## config.mk

```make
export PLATFORM = ihp-sg13g2
export DESIGN_NAME = traffic_light_ctrl
export DESIGN_NICKNAME = d
export VERILOG_FILES = /design/src/rtl/tlc_pkg.sv /design/src/rtl/tlc_phase_timer.sv /design/src/rtl/traffic_light_ctrl.sv
export SDC_FILE = /design/constraint.sdc
export NUM_CORES = 1
export LEC_CHECK = 0
export BUFFER_PORTS_ARGS = -buffer_cell sg13g2_buf_2
export CAP_MARGIN = 20
export CORE_MARGIN = 18
export CORE_UTILIZATION = 45
export CTS_CLUSTER_DIAMETER = 40
export CTS_CLUSTER_SIZE = 5
export DETAILED_ROUTE_END_ITERATION = 10
export PLACE_DENSITY = 0.65
export SETUP_SLACK_MARGIN = 0.1
export SLEW_MARGIN = 0
export SYNTH_ARGS = -nofsm -noshare
export SYNTH_HDL_FRONTEND = slang
export SYNTH_HIERARCHICAL = 1
export SYNTH_SLANG_ARGS = --single-unit
```

## constraint.sdc

```tcl
create_clock -name clk -period 4.46 [get_ports clk]
set_input_delay 0.446 -clock clk [delete_from_list [all_inputs] [get_ports clk]]
set_output_delay 0.446 -clock clk [all_outputs]
set_load 0.02 [all_outputs]
```

## src/rtl/tlc_pkg.sv

```systemverilog
// Shared state codes and lamp encodings for the two-approach traffic light controller.
package tlc_pkg;

  typedef enum logic [2:0] {
    MAIN_G  = 3'd0,
    MAIN_Y  = 3'd1,
    ALLRED1 = 3'd2,
    SIDE_G  = 3'd3,
    SIDE_Y  = 3'd4,
    ALLRED2 = 3'd5,
    WALK    = 3'd6
  } tlc_state_e;

  // Lamp head encoding {R,G,Y}
  localparam logic [2:0] LT_RED    = 3'b100;
  localparam logic [2:0] LT_GREEN  = 3'b010;
  localparam logic [2:0] LT_YELLOW = 3'b001;

endpackage

```

## src/rtl/tlc_phase_timer.sv

```systemverilog
// Phase down-counter: loads a duration-minus-one value, counts to zero and holds there.
module tlc_phase_timer #(
  parameter int              CNT_W   = 8,
  parameter logic [CNT_W-1:0] RST_VAL = '0
) (
  input  logic             clk,
  input  logic             rst_n,
  input  logic             load,
  input  logic [CNT_W-1:0] load_val,
  input  logic             en,
  output logic [CNT_W-1:0] count,
  output logic             done
);

  assign done = (count == '0);

  always_ff @(posedge clk or negedge rst_n) begin
    if (!rst_n)
      count <= RST_VAL;
    else if (load)
      count <= load_val;
    else if (en && !done)
      count <= count - 1'b1;
  end

endmodule

```

## src/rtl/traffic_light_ctrl.sv

```systemverilog
// Two-approach intersection controller with demand-extended main green.
// Optional pedestrian walk phase is compiled in with `define TLC_PED_EN.
//
// state   | meaning
// MAIN_G  | main green, held until side or pedestrian demand after minimum green
// MAIN_Y  | main yellow
// ALLRED1 | clearance before side green
// SIDE_G  | side green, fixed length
// SIDE_Y  | side yellow
// ALLRED2 | clearance before main green or walk (reset state)
// WALK    | pedestrian walk, both heads red
module traffic_light_ctrl
  import tlc_pkg::*;
#(
  parameter int CNT_W      = 8,
  parameter int GREEN_CYC  = 4,
  parameter int YELLOW_CYC = 2,
  parameter int ALLRED_CYC = 1,
  parameter int WALK_CYC   = 3
) (
  input  logic       clk,
  input  logic       rst_n,
  input  logic       side_car,
  input  logic       ped_req,
  output logic [2:0] main_light,
  output logic [2:0] side_light,
  output logic       walk,
  output logic       ped_ack,
  output logic [2:0] phase
);

  if (GREEN_CYC < 1 || GREEN_CYC >= (1 << CNT_W) ||
      YELLOW_CYC < 1 || YELLOW_CYC >= (1 << CNT_W) ||
      ALLRED_CYC < 1 || ALLRED_CYC >= (1 << CNT_W) ||
      WALK_CYC < 1 || WALK_CYC >= (1 << CNT_W)) begin : g_bad_duration
    $error("traffic_light_ctrl: every duration must be >= 1 and fit in CNT_W bits");
  end

  localparam logic [CNT_W-1:0] LD_GREEN  = CNT_W'(GREEN_CYC - 1);
  localparam logic [CNT_W-1:0] LD_YELLOW = CNT_W'(YELLOW_CYC - 1);
  localparam logic [CNT_W-1:0] LD_ALLRED = CNT_W'(ALLRED_CYC - 1);
  localparam logic [CNT_W-1:0] LD_WALK   = CNT_W'(WALK_CYC - 1);

  tlc_state_e       state, state_nx;
  logic             tmr_load, tmr_done;
  logic [CNT_W-1:0] tmr_load_val, unused_cnt;
  logic             side_pend, ped_pend;
  logic             enter_side;
  logic [2:0]       main_nx, side_nx;

  function automatic logic [CNT_W-1:0] load_for(input tlc_state_e s);
    case (s)
      MAIN_G, SIDE_G:   return LD_GREEN;
      MAIN_Y, SIDE_Y:   return LD_YELLOW;
      WALK:             return LD_WALK;
      default:          return LD_ALLRED;
    endcase
  endfunction

  // Timer reloads on every state change with the incoming state's duration
  assign tmr_load     = (state_nx != state);
  assign tmr_load_val = load_for(state_nx);

  tlc_phase_timer #(
    .CNT_W   (CNT_W),
    .RST_VAL (LD_ALLRED)
  ) u_timer (
    .clk      (clk),
    .rst_n    (rst_n),
    .load     (tmr_load),
    .load_val (tmr_load_val),
    .en       (1'b1),
    .count    (unused_cnt),
    .done     (tmr_done)
  );

  always_ff @(posedge clk or negedge rst_n) begin
    if (!rst_n)
      state <= ALLRED2;
    else
      state <= state_nx;
  end

  always_comb begin
    state_nx = state;
    case (state)
      MAIN_G:  if (tmr_done && (side_pend || ped_pend)) state_nx = MAIN_Y;
      MAIN_Y:  if (tmr_done) state_nx = ALLRED1;
      ALLRED1: if (tmr_done) state_nx = SIDE_G;
      SIDE_G:  if (tmr_done) state_nx = SIDE_Y;
      SIDE_Y:  if (tmr_done) state_nx = ALLRED2;
      ALLRED2: if (tmr_done) state_nx = ped_pend ? WALK : MAIN_G;
      WALK:    if (tmr_done) state_nx = MAIN_G;
      default: state_nx = ALLRED2;
    endcase
  end

  // Lamps are decoded from the next state so they switch on the same edge as the state
  always_comb begin
    main_nx = LT_RED;
    side_nx = LT_RED;
    case (state_nx)
      MAIN_G:  main_nx = LT_GREEN;
      MAIN_Y:  main_nx = LT_YELLOW;
      SIDE_G:  side_nx = LT_GREEN;
      SIDE_Y:  side_nx = LT_YELLOW;
      default: ;
    endcase
  end

  always_ff @(posedge clk or negedge rst_n) begin
    if (!rst_n) begin
      main_light <= LT_RED;
      side_light <= LT_RED;
    end else begin
      main_light <= main_nx;
      side_light <= side_nx;
    end
  end

  assign phase      = state;
  assign enter_side = (state_nx == SIDE_G) && (state != SIDE_G);

  always_ff @(posedge clk or negedge rst_n) begin
    if (!rst_n)
      side_pend <= 1'b0;
    else if (enter_side)
      side_pend <= 1'b0;
    else if (side_car && state != SIDE_G && state != SIDE_Y)
      side_pend <= 1'b1;
  end

`ifdef TLC_PED_EN
  logic enter_walk;

  assign enter_walk = (state_nx == WALK) && (state != WALK);

  // A request arriving on the walk-entry edge is served by that walk
  always_ff @(posedge clk or negedge rst_n) begin
    if (!rst_n)
      ped_pend <= 1'b0;
    else if (enter_walk)
      ped_pend <= 1'b0;
    else if (ped_req)
      ped_pend <= 1'b1;
  end

  always_ff @(posedge clk or negedge rst_n) begin
    if (!rst_n) begin
      walk    <= 1'b0;
      ped_ack <= 1'b0;
    end else begin
      walk    <= (state_nx == WALK);
      ped_ack <= enter_walk;
    end
  end
`else
  logic unused_ped;

  assign unused_ped = ped_req;
  assign ped_pend   = 1'b0;
  assign walk       = 1'b0;
  assign ped_ack    = 1'b0;
`endif

endmodule

```

Yosys cells after proc, flatten, opt, wreduce, memory -nomap -nowiden
Index checks and enable logic that the tools add are counted.
{"block": "word_totals", "romBits": 0, "in_bits": 4, "out_inout_bits": 11, "latchBits": 0, "ram_bits": 0, "n_memories": 0, "word_cells": 45, "regBits": 18}
{"block": "op_classes", "n_eq_ne": 14, "n_reduce_logical": 11, "addsub": 1, "bitwise_logic": 0, "shifts": 0, "mux": 14, "multipliers": 0, "magnitude_cmp": 0, "n_div": 0}
{"operator": "$mux 3", "count": 6}
{"operator": "$pmux 3 s6", "count": 1}
{"operator": "$mux 8", "count": 2}
{"operator": "$eq 3x3->1 const B", "count": 5}
{"operator": "$pmux 3 s2", "count": 2}
{"operator": "$eq 3x2->1 const B", "count": 3}
{"operator": "$logic_not 8->1", "count": 1}
{"operator": "$sub 8x1->8 const B", "count": 1}
{"operator": "$eq 3x1->1 const B", "count": 2}
{"operator": "$logic_not 3->1", "count": 2}
{"operator": "$pmux 2 s3", "count": 1}
{"operator": "$reduce_or 2->1", "count": 3}
{"operator": "$logic_and 1x1->1", "count": 4}
{"operator": "$ne 3x2->1 const B", "count": 1}
{"operator": "$ne 3x3->1", "count": 1}
{"operator": "$ne 3x3->1 const B", "count": 1}
{"operator": "$mux 1", "count": 2}
{"operator": "$ne 2x2->1 const B", "count": 1}
{"operator": "$reduce_bool 2->1", "count": 1}

Logic depth before layout (Yosys ltp)
Gate-level depths: netlist (run 1).
{"block": "logic_depth", "word_depth": 8, "depth_mapped": 9}

Cells and area by module
The synthesis (run 1) kept the hierarchy.
{"mod": "traffic_light_ctrl", "cells_per_inst": 77, "seq_area_each_um2": 489.9, "n_inst": 1, "area_each_um2": 1123.1}
{"mod": "tlc_phase_timer", "cells_per_inst": 52, "seq_area_each_um2": 391.9, "n_inst": 1, "area_each_um2": 845.4}

Least setup slack after synthesis (run 1)
OpenSTA, ideal clock, no wires.
{"block": "synth_timing", "path_type": "flip-flop to flip-flop", "from": "reg u_timer.count[6]", "to": "reg u_timer.count[4]", "setup_time_ns": 0.122, "slack_ns": 3.007, "period_less_slack_ns": 1.453, "t_required_ns": 4.338, "n_path_buf": 2, "stages_incl_launch_ff": 9, "t_arrival_ns": 1.332, "path_cell_list": "dfrbpq_1 -> nor4_1 -> nand2_1 -> inv_2 -> buf_2 -> a21oi_1 -> nor2_1 -> buf_1 -> mux2_1"}
{"block": "synth_via", "elab_chain_len": 6, "word_cells_on_any_way": 12, "cone_classes": "eq/ne: 2; mux: 8; reduce/logical: 2"}
{"item": "start: declaration", "line": "tlc_phase_timer.sv:11", "source": "output logic [CNT_W-1:0] count,"}
{"item": "start signal: assignment", "line": "tlc_phase_timer.sv:21", "source": "count <= load_val;"}
{"item": "start signal: assignment", "line": "tlc_phase_timer.sv:23", "source": "count <= count - 1'b1;"}
{"item": "$logic_not 8->1 (*)", "line": "tlc_phase_timer.sv:15", "source": "assign done = (count == '0);"}
{"item": "net tmr_done", "line": "traffic_light_ctrl.sv:45", "source": "logic tmr_load, tmr_done;"}
{"item": "$logic_and 1x1->1", "line": "traffic_light_ctrl.sv:87", "source": "MAIN_G: if (tmr_done && (side_pend || ped_pend)) state_nx = MAIN_Y;"}
{"item": "$mux 3", "line": "traffic_light_ctrl.sv:87"}
{"item": "$pmux 3 s6 (*)", "line": "traffic_light_ctrl.sv:86", "source": "case (state)"}
{"item": "$ne 3x3->1 (*)", "line": "traffic_light_ctrl.sv:61", "source": "assign tmr_load = (state_nx != state);"}
{"item": "net tmr_load", "line": "traffic_light_ctrl.sv:45"}
{"item": "$ne 2x2->1 (no line) / $mux 8 (equally long branches)"}
Mark *: on every way through the listed nets, which the timed path passes. The rest lies on a longest branch.
A chain may end at the register's enable or synchronous reset.

Final worst setup path (run 1)
{"block": "layout_timing", "from": "reg u_timer.count[0]", "to": "reg u_timer.count[5]"}
The elaborated chain is that of the path after synthesis.

==> impl_metrics.ini, run 1 <==
[clocking]
cts_made_buffers = 5
cts_num_sinks = 18
post-cts-setup-buffer-count = 0
hold_buffers = 0
cts_tree = built
cts.repair.resized = 0
htree_levels = 2
clock_latency_ns = 0.19
path_clk_slew_ns = 0.06
ctsRootBufferMaster = buf_2
cts_max_path_buffers = 2

[worst_hold_path]
whs_path_depth = 2
hp-start = u_timer/count[7]$_DFFE_PN0P_
min_path_type = flip-flop to flip-flop
hold_path_end = u_timer/count[7]$_DFFE_PN0P_

[synth]
yosys_warnings = 4
yosysTopAreaCellShare = 0.448
synth_area_um2 = 1970
syn_area_per_cell_um2 = 15.3
yosys-top-cells-area = dfrbpq_1 (45%), a21oi_1 (5.1%), nand2b_1 (4.6%), o21ai_1 (4.6%), nor2_1 (4.1%)
synth.distinct_cells = 32
seq_area_frac_synth = 0.448
synth_seq_cells = 18
yosys.area.top_type = dfrbpq_1
synthCells = 129

[grt]
grt_max_degree = 9
grt_pass1_wl_um = 4970
grt_overflow = 0
grt_pass1_vias = 892
antenna_found_initial = 0
grtUsageTotal = 0.0437

[setup_path]
timing.reg2reg.setup_slack_ns = 2.98
critPathSlowestCell = nor4_1
cp_data_required_time_ns = 4.52
crit_chain = nor4_1 > nand2_1 > inv_2 > a21oi_1 > nor2_1 > buf_1 > a21o_1 > a21oi_1 > a22oi_1
cp_num_buf_inv = 2
crit_fanout = 7
crit_family = simple AND/OR/NAND/NOR gates
start_kind = flip-flop
path_common_cell = a21oi_1
arrival_ns = 1.54
end_kind = flip-flop
path_class = flip-flop to flip-flop
reg2reg_depth = 9
crit_path_max_incr_delay_ns = 0.23
r2r_end = u_timer/count[5]$_DFFE_PN0P_
rr_startpoint = u_timer/count[0]$_DFFE_PN0P_

[timing]
hold_viol_final = 0
period_share = 0.332
period_needed_ns = 1.48
tightestPinTransition_ns = 0.208
setup_viol = 0
skew_ns = 0.0107
worst_hold_slack_ns = 0.336
final.setup.tns_ns = 0
fin_ws_ns = 2.98
grt_setup_unrepaired = no
slew_headroom = 0.917
fmax_mhz = 675
drv_slew = 0
drv_fanout = 0

[drt]
vias_per_cell = 5.61
drt_iter0_markers = 67
wl_per_cell_um = 19.2
ant_nets = 0
drc = 0
via_count = 897
first_pass_iters = 4
routed_wl_um = 3070

[floorplan]
rows = 17
die_w_um = 102
io_pins = 15
dieHeight_um = 102
n_tap_cell = 0
initial_core_util = 0.466
dieArea_um2 = 10400
core_area_um2 = 4230

[finish]
n_antenna_cell = 0
fin_nets = 164
design_area_um2 = 2180
layout_common_cells = dfrbpq_1 (18), buf_2 (16), nor2_1 (11), a21oi_1 (11), buf_1 (11)
drive_above_1_share = 0.131
area_delta_synth_final_pct = 10.5
layout_commonest_cell = dfrbpq_1

[power]
power_density_nw_per_um2 = 251
peakVddDrop_uv = 1050
p_leak_nw = 133

[run]
drv_cap = 0

[place]
pre_cts_ws_ns = 3.00
portBuffers = 11
gp_congestion = 0.468
dp_hpwl_um = 2370
placed_area_um2 = 2120

[run_status]
status = finished, final reports clean
-- metrics by stage --
step	total power, mW	std cells	util
after detailed placement	0.490	153	0.502
after global placement	0.485	153	0.502
after CTS	0.547	160	0.515
after global routing	0.577	160	0.515
after floorplan	0.459	138	-
final	0.546	160	0.515
-- cells by family after synthesis --
logic type,share of synthesized area
flops,0.448
buf+inv,0.0774
simple gates,0.272
xor+xnor,0.00737
mux,0.0369
other cells,0.00737
compound gates,0.151
-- how the worst max path moves through the flow --
stage               slack (ns)                          from                      endpoint  depth (start not counted)
floorplan                 3.01  u_timer/count[6]$_DFFE_PN0P_  u_timer/count[4]$_DFFE_PN0P_                          8
global placement          3.04  u_timer/count[6]$_DFFE_PN0P_  u_timer/count[2]$_DFFE_PN0P_                          9
detailed placement        3.00  u_timer/count[0]$_DFFE_PN0P_  u_timer/count[5]$_DFFE_PN0P_                          9
CTS                       2.97  u_timer/count[0]$_DFFE_PN0P_  u_timer/count[5]$_DFFE_PN0P_                          9
global route              2.79  u_timer/count[0]$_DFFE_PN0P_  u_timer/count[2]$_DFFE_PN0P_                          9
finish                    2.98  u_timer/count[0]$_DFFE_PN0P_  u_timer/count[5]$_DFFE_PN0P_                          9
-- cells in the mapped netlist --
cell	instances
xnor2_1	1
dfrbpq_1	18
and2_1	1
and3_1	1
a221oi_1	1
nand2_1	8
nand2b_2	1
inv_1	8
nand3_1	3
o21ai_1	10
nand3b_1	2
buf_2	3
nor3_1	3
tiehi	1
nor4_1	3
tielo	1
nor2_1	11
or4_1	2
nand4_1	1
or3_1	1
or2_2	1
nand2b_1	10
a21o_1	3
a21oi_1	11
buf_16	1
buf_1	3
mux2_1	4
or2_1	3
nor2b_1	5
a22oi_1	5
nor4_2	1
inv_2	2
-- area by class of cell --
type                       count  area [um^2]
fill                         264         2050
multi-input combinational     92          920
sequential                    18          882
timing repair buffer          22          180
tie                           11         79.8
inverter                      10         58.1
clock buffer                   5         45.4
clock inverter                 2         10.9
-- state kept, by name, summed over array words and instances (netlist names) --
signal and cells:
u_timer/count 8, main_light 3, phase 3, side_light 3, side_pend 1
-- power breakdown --
part           internal, mW  switching (mW)
clock network        0.0236          0.0366
registers             0.292          0.0277
logic                0.0776          0.0884
-- worst register-to-register path, delay by kind of cell (launching register included) --
kind	cells	stage delay (ns)
AOI/OAI and AO/OA	4	0.28
buffers and inverters	2	0.28
DFF	1	0.21
and+or+nand+nor	3	0.58
-- routing by layer --
layer,up-vias,wire [um],part of all wire,track usage
Metal3,6,1370,0.45,0.0702
Metal4,0,26,0.0085,0
Metal1,505,-,-,-
Metal2,386,1670,0.55,0.110
Metal5,-,0,0,0
Note: power is estimated with default switching activity, not from simulation.
==> inputs of run 2 (changes only) <==
Settings changed: ABC_AREA from default to 1.
Clock period 4.46 ns to 1.55 ns, I/O delays scaled along.
==> run 2 against run 1 <==
The flow now finishes with violations (setup timing). Synthesized area increased by 4.8%. Final cell count rose by 59%. Clock skew shrank 0.0014 ns. Global-route usage increased by 1.9 points. Via count rose by 50%. Combinational power rose to 9.6 times the previous value. Clock power increased to 2.9 times the previous value.
==> impl_metrics.ini, run 2 <==
[synth]
synth.distinct_cells = 23
yosys.area.top_type = dfrbpq_1
synth_comb_area_leader = simple AND/OR/NAND/NOR gates
synthCells = 155
yosys-top-cells-count = nand2_1 (38), inv_1 (20), nand3_1 (20)
synth_seq_cells = 18
synth_area_um2 = 2060
yosysTopAreaCellShare = 0.427
yosys_warnings = 4
synth_mux_area_frac = 0
synth_ff_type = dfrbpq_1
synth-simple-area-share = 0.383
synth_xor_area_frac = 0.0281
yosysMostFrequentCell = nand2_1
syn_area_per_cell_um2 = 13.3
synth-compound-area-share = 0.0536
seq_area_frac_synth = 0.427
yosys-top-cells-area = dfrbpq_1 (43%), nand2_1 (13%), nand3_1 (8.8%), nand2_2 (5.8%), inv_1 (5.3%)

[worst_hold_path]
min_path_type = primary input to flip-flop

[power]
clockPowerShare = 0.064
p_switching_mw = 1.04
power.share.switching = 0.375
peakVddDrop_uv = 10200
power_density_nw_per_um2 = 958
share_comb_of_total_power = 0.570
seqPwrFrac = 0.366
p_leak_nw = 105
intPower_mw = 1.74

[floorplan]
initial_core_util = 0.478
io_pins = 15
core_area_um2 = 4320
dieHeight_um = 104
die_w_um = 104
rows = 17
n_tap_cell = 0
dieArea_um2 = 10800

[clocking]
clock_latency_ns = 0.19
hold_buffers = 0
cts_tree = built
cts_num_sinks = 18
path_clk_slew_ns = 0.07
cts_made_buffers = 5
ctsRootBufferMaster = buf_2
htree_levels = 2
cts_max_path_buffers = 2

[place]
gp_congestion = 0.478
dpl.cell_count = 203
portBuffers = 11
dp_hpwl_um = 2900

[drt]
drc = 0
vias_per_cell = 5.30
drt_iter0_markers = 66
wl_per_cell_um = 18.6
metal3RoutedLength_um = 1850
first_pass_iters = 4
ant_nets = 0
via_count = 1346
wl_metal2_um = 2590
metal4WireLength_um = 275
routed_wl_um = 4720

[run_status]
status = finished with violations
violations = setup timing

[timing]
fin_ws_ns = -0.271
slew_headroom = 0.896
period_needed_ns = 1.82
drv_fanout = 0
tightestPinTransition_ns = 0.262
hold_viol_final = 0
grt_setup_unrepaired = yes
skew_ns = 0.00930
worst_hold_slack_ns = 0.156
fmax_mhz = 549
period_share = 1.17
setup_viol = 12
drv_slew = 0

[run]
drv_cap = 0

[finish]
largest_register_ffs = 8
fin_nets = 258
top_register = u_timer/count
layout_common_cells = buf_1 (58), buf_2 (34), nand2_1 (31), nand3_1 (20), inv_1 (19)
seq_area_um2 = 884
area_delta_synth_final_pct = 40.8
layout_commonest_cell = buf_1
nFillCells = 228
n_antenna_cell = 0
drive_above_1_share = 0.287
layout.cells.non_filler = 254
multi_input_area_um2 = 1010
fin_util = 0.673

[grt]
grt_overflow = 0
grt_max_degree = 9
antenna_found_initial = 0
grtUsageTotal = 0.0623
grt_pass1_vias = 1233
grt_pass1_wl_um = 7310

[setup_path]
crit_fanout = 2
cp_data_required_time_ns = 1.63
end_kind = flip-flop
crit_family = buffers and inverters
start_kind = flip-flop
critPathSlowestCell = dfrbpq_1
crit_path_max_incr_delay_ns = 0.20
arrival_ns = 1.90
crit_chain = nor2_2 > buf_1 > buf_1 > buf_1 > buf_1 > buf_1 > buf_1 > buf_1 > buf_1 > buf_1 > buf_1 > buf_1 > buf_2 > buf_2 > buf_2 > buf_2 > buf_2 > buf_2 > nor2_2 > o21ai_1 > o21ai_1 > nand2_1 > nand2_1
timing.reg2reg.setup_slack_ns = -0.27
path_class = flip-flop to flip-flop
path_common_cell = buf_1
cp_num_buf_inv = 17
## run 2: final cells by class
| class | instances | area share |
|---|---|---|
| inverters | 23 | 0.0531 |
| flip-flops and latches | 18 | 0.304 |
| clock inverters | 2 | 0.00375 |
| repair buffers | 89 | 0.252 |
| tie cells | 10 | 0.0250 |
| multi-input cells | 107 | 0.347 |
| clock buffers | 5 | 0.0156 |
## run 2: metal layers
metal   vias up  part of all wire  global-route usage
Metal1      689                 -                   -
Metal2      600              0.55               0.171
Metal3       57              0.39              0.0865
Metal5        -                 0                   0
Metal4        0             0.058             0.00412
## run 2: path summary, 6_finish.rpt
path / depth (start not counted) / from / end
worst max-delay path: 23 / u_timer/count[1]$_DFFE_PN0P_ / u_timer/count[2]$_DFFE_PN0P_
max in group asynchronous: 2 / rst_n / side_light[0]$_DFF_PN0_
min in group asynchronous: 1 / rst_n / u_timer/count[4]$_DFFE_PN0P_
worst min register to register: 2 / u_timer/count[7]$_DFFE_PN0P_ / u_timer/count[7]$_DFFE_PN0P_
worst min-delay path: 3 / side_car / side_pend$_DFFE_PN0P_
worst max register to register: 23 / u_timer/count[1]$_DFFE_PN0P_ / u_timer/count[2]$_DFFE_PN0P_
## run 2: kinds of logic (layout without fill, tap and decap cells)
logic type	count (synthesis)	count (layout)
buf+inv	28	119
xor+xnor	4	4
flops	18	18
simple gates	91	91
other cells	2	10
compound gates	12	12
## run 2: power by group through the flow
stage / registers, mW / clock network (mW) / logic [mW]
after floorplan: 1.03 / 0 / 0.884
after detailed placement: 1.02 / 0 / 1.17
after global routing: 1.03 / 0.204 / 1.75
after CTS: 1.01 / 0.183 / 1.38
after global placement: 1.02 / 0 / 1.13
final: 1.02 / 0.178 / 1.59
## run 2: metrics by stage
step                      cell area [um^2]  setup WS (ns)  total power [mW]  TNS, ns
after global routing                  2900         -0.435              2.98    -3.79
after detailed placement              2430         -0.151              2.20    -1.08
after floorplan                       2190        0.00365              1.92        0
final                                 2900         -0.271              2.78    -2.12
after CTS                             2800         -0.133              2.58   -0.962
after global placement                2430         -0.108              2.15   -0.780
## run 2: what timing repair did
| item | in CTS | in global routing |
|---|---|---|
| setup buffers | 37 | 7 |
| setup endpoints to repair | 12 | 14 |
| pin swaps | 5 | 9 |
| resized for setup | 7 | 18 |
## run 2: worst reg2reg max path: stages, from the launching register on
cell and delay (ns):
dfrbpq_1 0.20, nor2_2 0.07, buf_1 0.07, buf_1 0.06, buf_1 0.06, buf_1 0.06, buf_1 0.06, buf_1 0.07
buf_1 0.07, buf_1 0.06, buf_1 0.06, buf_1 0.06, buf_1 0.07, buf_2 0.07, buf_2 0.08, buf_2 0.07
buf_2 0.07, buf_2 0.07, buf_2 0.08, nor2_2 0.03, o21ai_1 0.10, o21ai_1 0.07, nand2_1 0.05, nand2_1 0.05
==> inputs of run 3 (changes only) <==
Settings changed: PLACE_DENSITY 0.65 to 0.66.
==> run 3 against run 2 <==
The run still ends with setup timing unresolved. Die area did not move. Maximum frequency rose by 4.0%. Largest power group unchanged. Critical path depth fell by 6. Via count fell by 9.4%.
==> impl_metrics.ini, run 3 (synthesis gave the netlist of run 2 again) <==
[run_status]
status = finished with violations
violations = setup timing

[timing]
drv_fanout = 0
fin_ws_ns = -0.201
setup_viol = 12
period_share = 1.13
tightestPinTransition_ns = 0.270
drv_slew = 0
period_needed_ns = 1.75
fmax_mhz = 571
slew_headroom = 0.892
hold_viol_final = 0
grt_setup_unrepaired = yes
skew_ns = 0.0118

[drt]
drt_iter0_markers = 89
routed_wl_um = 4070
vias_per_cell = 5.21
via_count = 1219
wl_per_cell_um = 17.4
drc = 0
ant_nets = 0
first_pass_iters = 4

[grt]
grt_pass1_vias = 1057
grt_pass1_wl_um = 6100
antenna_found_initial = 0
grtUsageTotal = 0.0523
grt_max_degree = 9
grt_overflow = 0

[place]
placed_area_um2 = 2460
pre_cts_ws_ns = -0.156
gp_congestion = 0.482
dpl.cell_count = 206
dp_hpwl_um = 2840
portBuffers = 11

[setup_path]
path_class = flip-flop to flip-flop
path_common_cell = nand2_1
crit_fanout = 5
critPathSlowestCell = dfrbpq_2
arrival_ns = 1.84
cp_data_required_time_ns = 1.64
start_kind = flip-flop
crit_family = simple AND/OR/NAND/NOR gates
crit_path_max_incr_delay_ns = 0.20
end_kind = flip-flop
cp_num_buf_inv = 3
crit_chain = nor2_2 > nand3_1 > nor2_2 > nand4_1 > inv_2 > buf_1 > nand2_2 > nor3_2 > nor2_2 > nand3_1 > nand2_1 > nand2_1 > nand2_2 > buf_2 > o21ai_1 > nand2_1 > nand2_1

[power]
peakVddDrop_uv = 7690
p_leak_nw = 110
share_comb_of_total_power = 0.561
power.share.switching = 0.366
seqPwrFrac = 0.375
p_switching_uw = 991
intPower_mw = 1.71
clockPowerShare = 0.064
power_density_nw_per_um2 = 970

[floorplan]
initial_core_util = 0.478
die_w_um = 104
n_tap_cell = 0
core_area_um2 = 4320
dieArea_um2 = 10800
io_pins = 15
rows = 17
dieHeight_um = 104

[clocking]
cts_made_buffers = 5
htree_levels = 2
cts_max_path_buffers = 2
path_clk_slew_ns = 0.06
cts_tree = built
clock_latency_ns = 0.20
cts_num_sinks = 18
hold_buffers = 0
ctsRootBufferMaster = buf_2

[finish]
multi_input_area_um2 = 1030
n_antenna_cell = 0
drive_above_1_share = 0.308
top_register = u_timer/count
layout_common_cells = buf_1 (46), nand2_2 (25), nand2_1 (24), buf_2 (24), nand3_1 (20)
design_area_um2 = 2790
nFillCells = 237
layout.cells.non_filler = 234
layout_commonest_cell = buf_1
area_delta_synth_final_pct = 35.3
fin_nets = 238
largest_register_ffs = 8
seq_area_um2 = 885

[run]
drv_cap = 0

[worst_hold_path]
min_path_type = primary input to flip-flop
[run 3: changes by cell type in the layout (fill, tap and decap cells not counted), moves of 2 or more]
cell,before,now
nand2_1,31,24
buf_1,58,46
buf_8,2,4
buf_2,34,24
nand2_2,18,25
[run 3: worst paths after layout]
| check | from | to | slack (ns) | cells past startpoint |
|---|---|---|---|---|
| hold / removal | side_car | side_pend$_DFFE_PN0P_ | 0.15 | 3 |
| setup reg to reg | u_timer/count[1]$_DFFE_PN0P_ | u_timer/count[3]$_DFFE_PN0P_ | -0.20 | 17 |
| min in group asynchronous | rst_n | u_timer/count[3]$_DFFE_PN0P_ | 0.16 | 1 |
| max in group asynchronous | rst_n | main_light[0]$_DFF_PN0_ | 1.11 | 2 |
| setup / recovery | u_timer/count[1]$_DFFE_PN0P_ | u_timer/count[3]$_DFFE_PN0P_ | -0.20 | 17 |
| hold reg to reg | u_timer/count[7]$_DFFE_PN0P_ | u_timer/count[7]$_DFFE_PN0P_ | 0.31 | 2 |
[run 3: per-layer routing]
metal   GRT usage  up-vias  wire length [um]
Metal4          0        0               255
Metal1          -      648                 -
Metal5          0        -                 0
Metal3     0.0791       55              1670
Metal2      0.138      516              2140
[run 3: power by group through the flow]
stage               registers [mW]  logic, mW  clock network (mW)
finish                        1.01       1.52               0.174
global route                  1.03       1.66               0.197
floorplan                     1.03      0.884                   0
CTS                           1.01       1.27               0.182
global placement              1.02       1.16                   0
detailed placement            1.02       1.20                   0
[run 3: per-stage QoR]
step / util / hold slack [ns] / total power [mW] / TNS, ns
2_1_floorplan: - / 0.252 / 1.92 / 0
3_3_place_gp: 0.571 / 0.289 / 2.18 / -0.809
3_5_place_dp: 0.571 / 0.299 / 2.22 / -1.12
4_1_cts: 0.603 / 0.138 / 2.47 / -0.311
5_1_grt: 0.646 / 0.132 / 2.89 / -3.50
6_report: 0.646 / 0.146 / 2.71 / -1.59
[run 3: timing repair]
item	4_1_cts	5_1_grt
endpoints found under the setup margin	12	15
cloned	0	0
setup buffers	8	13
pin swaps	5	11
resized for setup	10	17
[run 3: cell type report]
cell class,count,area share
clock buffer,5,0.0163
clock inverter,2,0.00390
inverter,23,0.0527
multi-input combinational,107,0.369
sequential,18,0.317
tie,10,0.0260
timing repair buffer,69,0.215
[run 3: worst min-delay path, cell delays in order]
cell	delay, ns
buf_2	0.06
nand3_1	0.04
a21oi_1	0.06
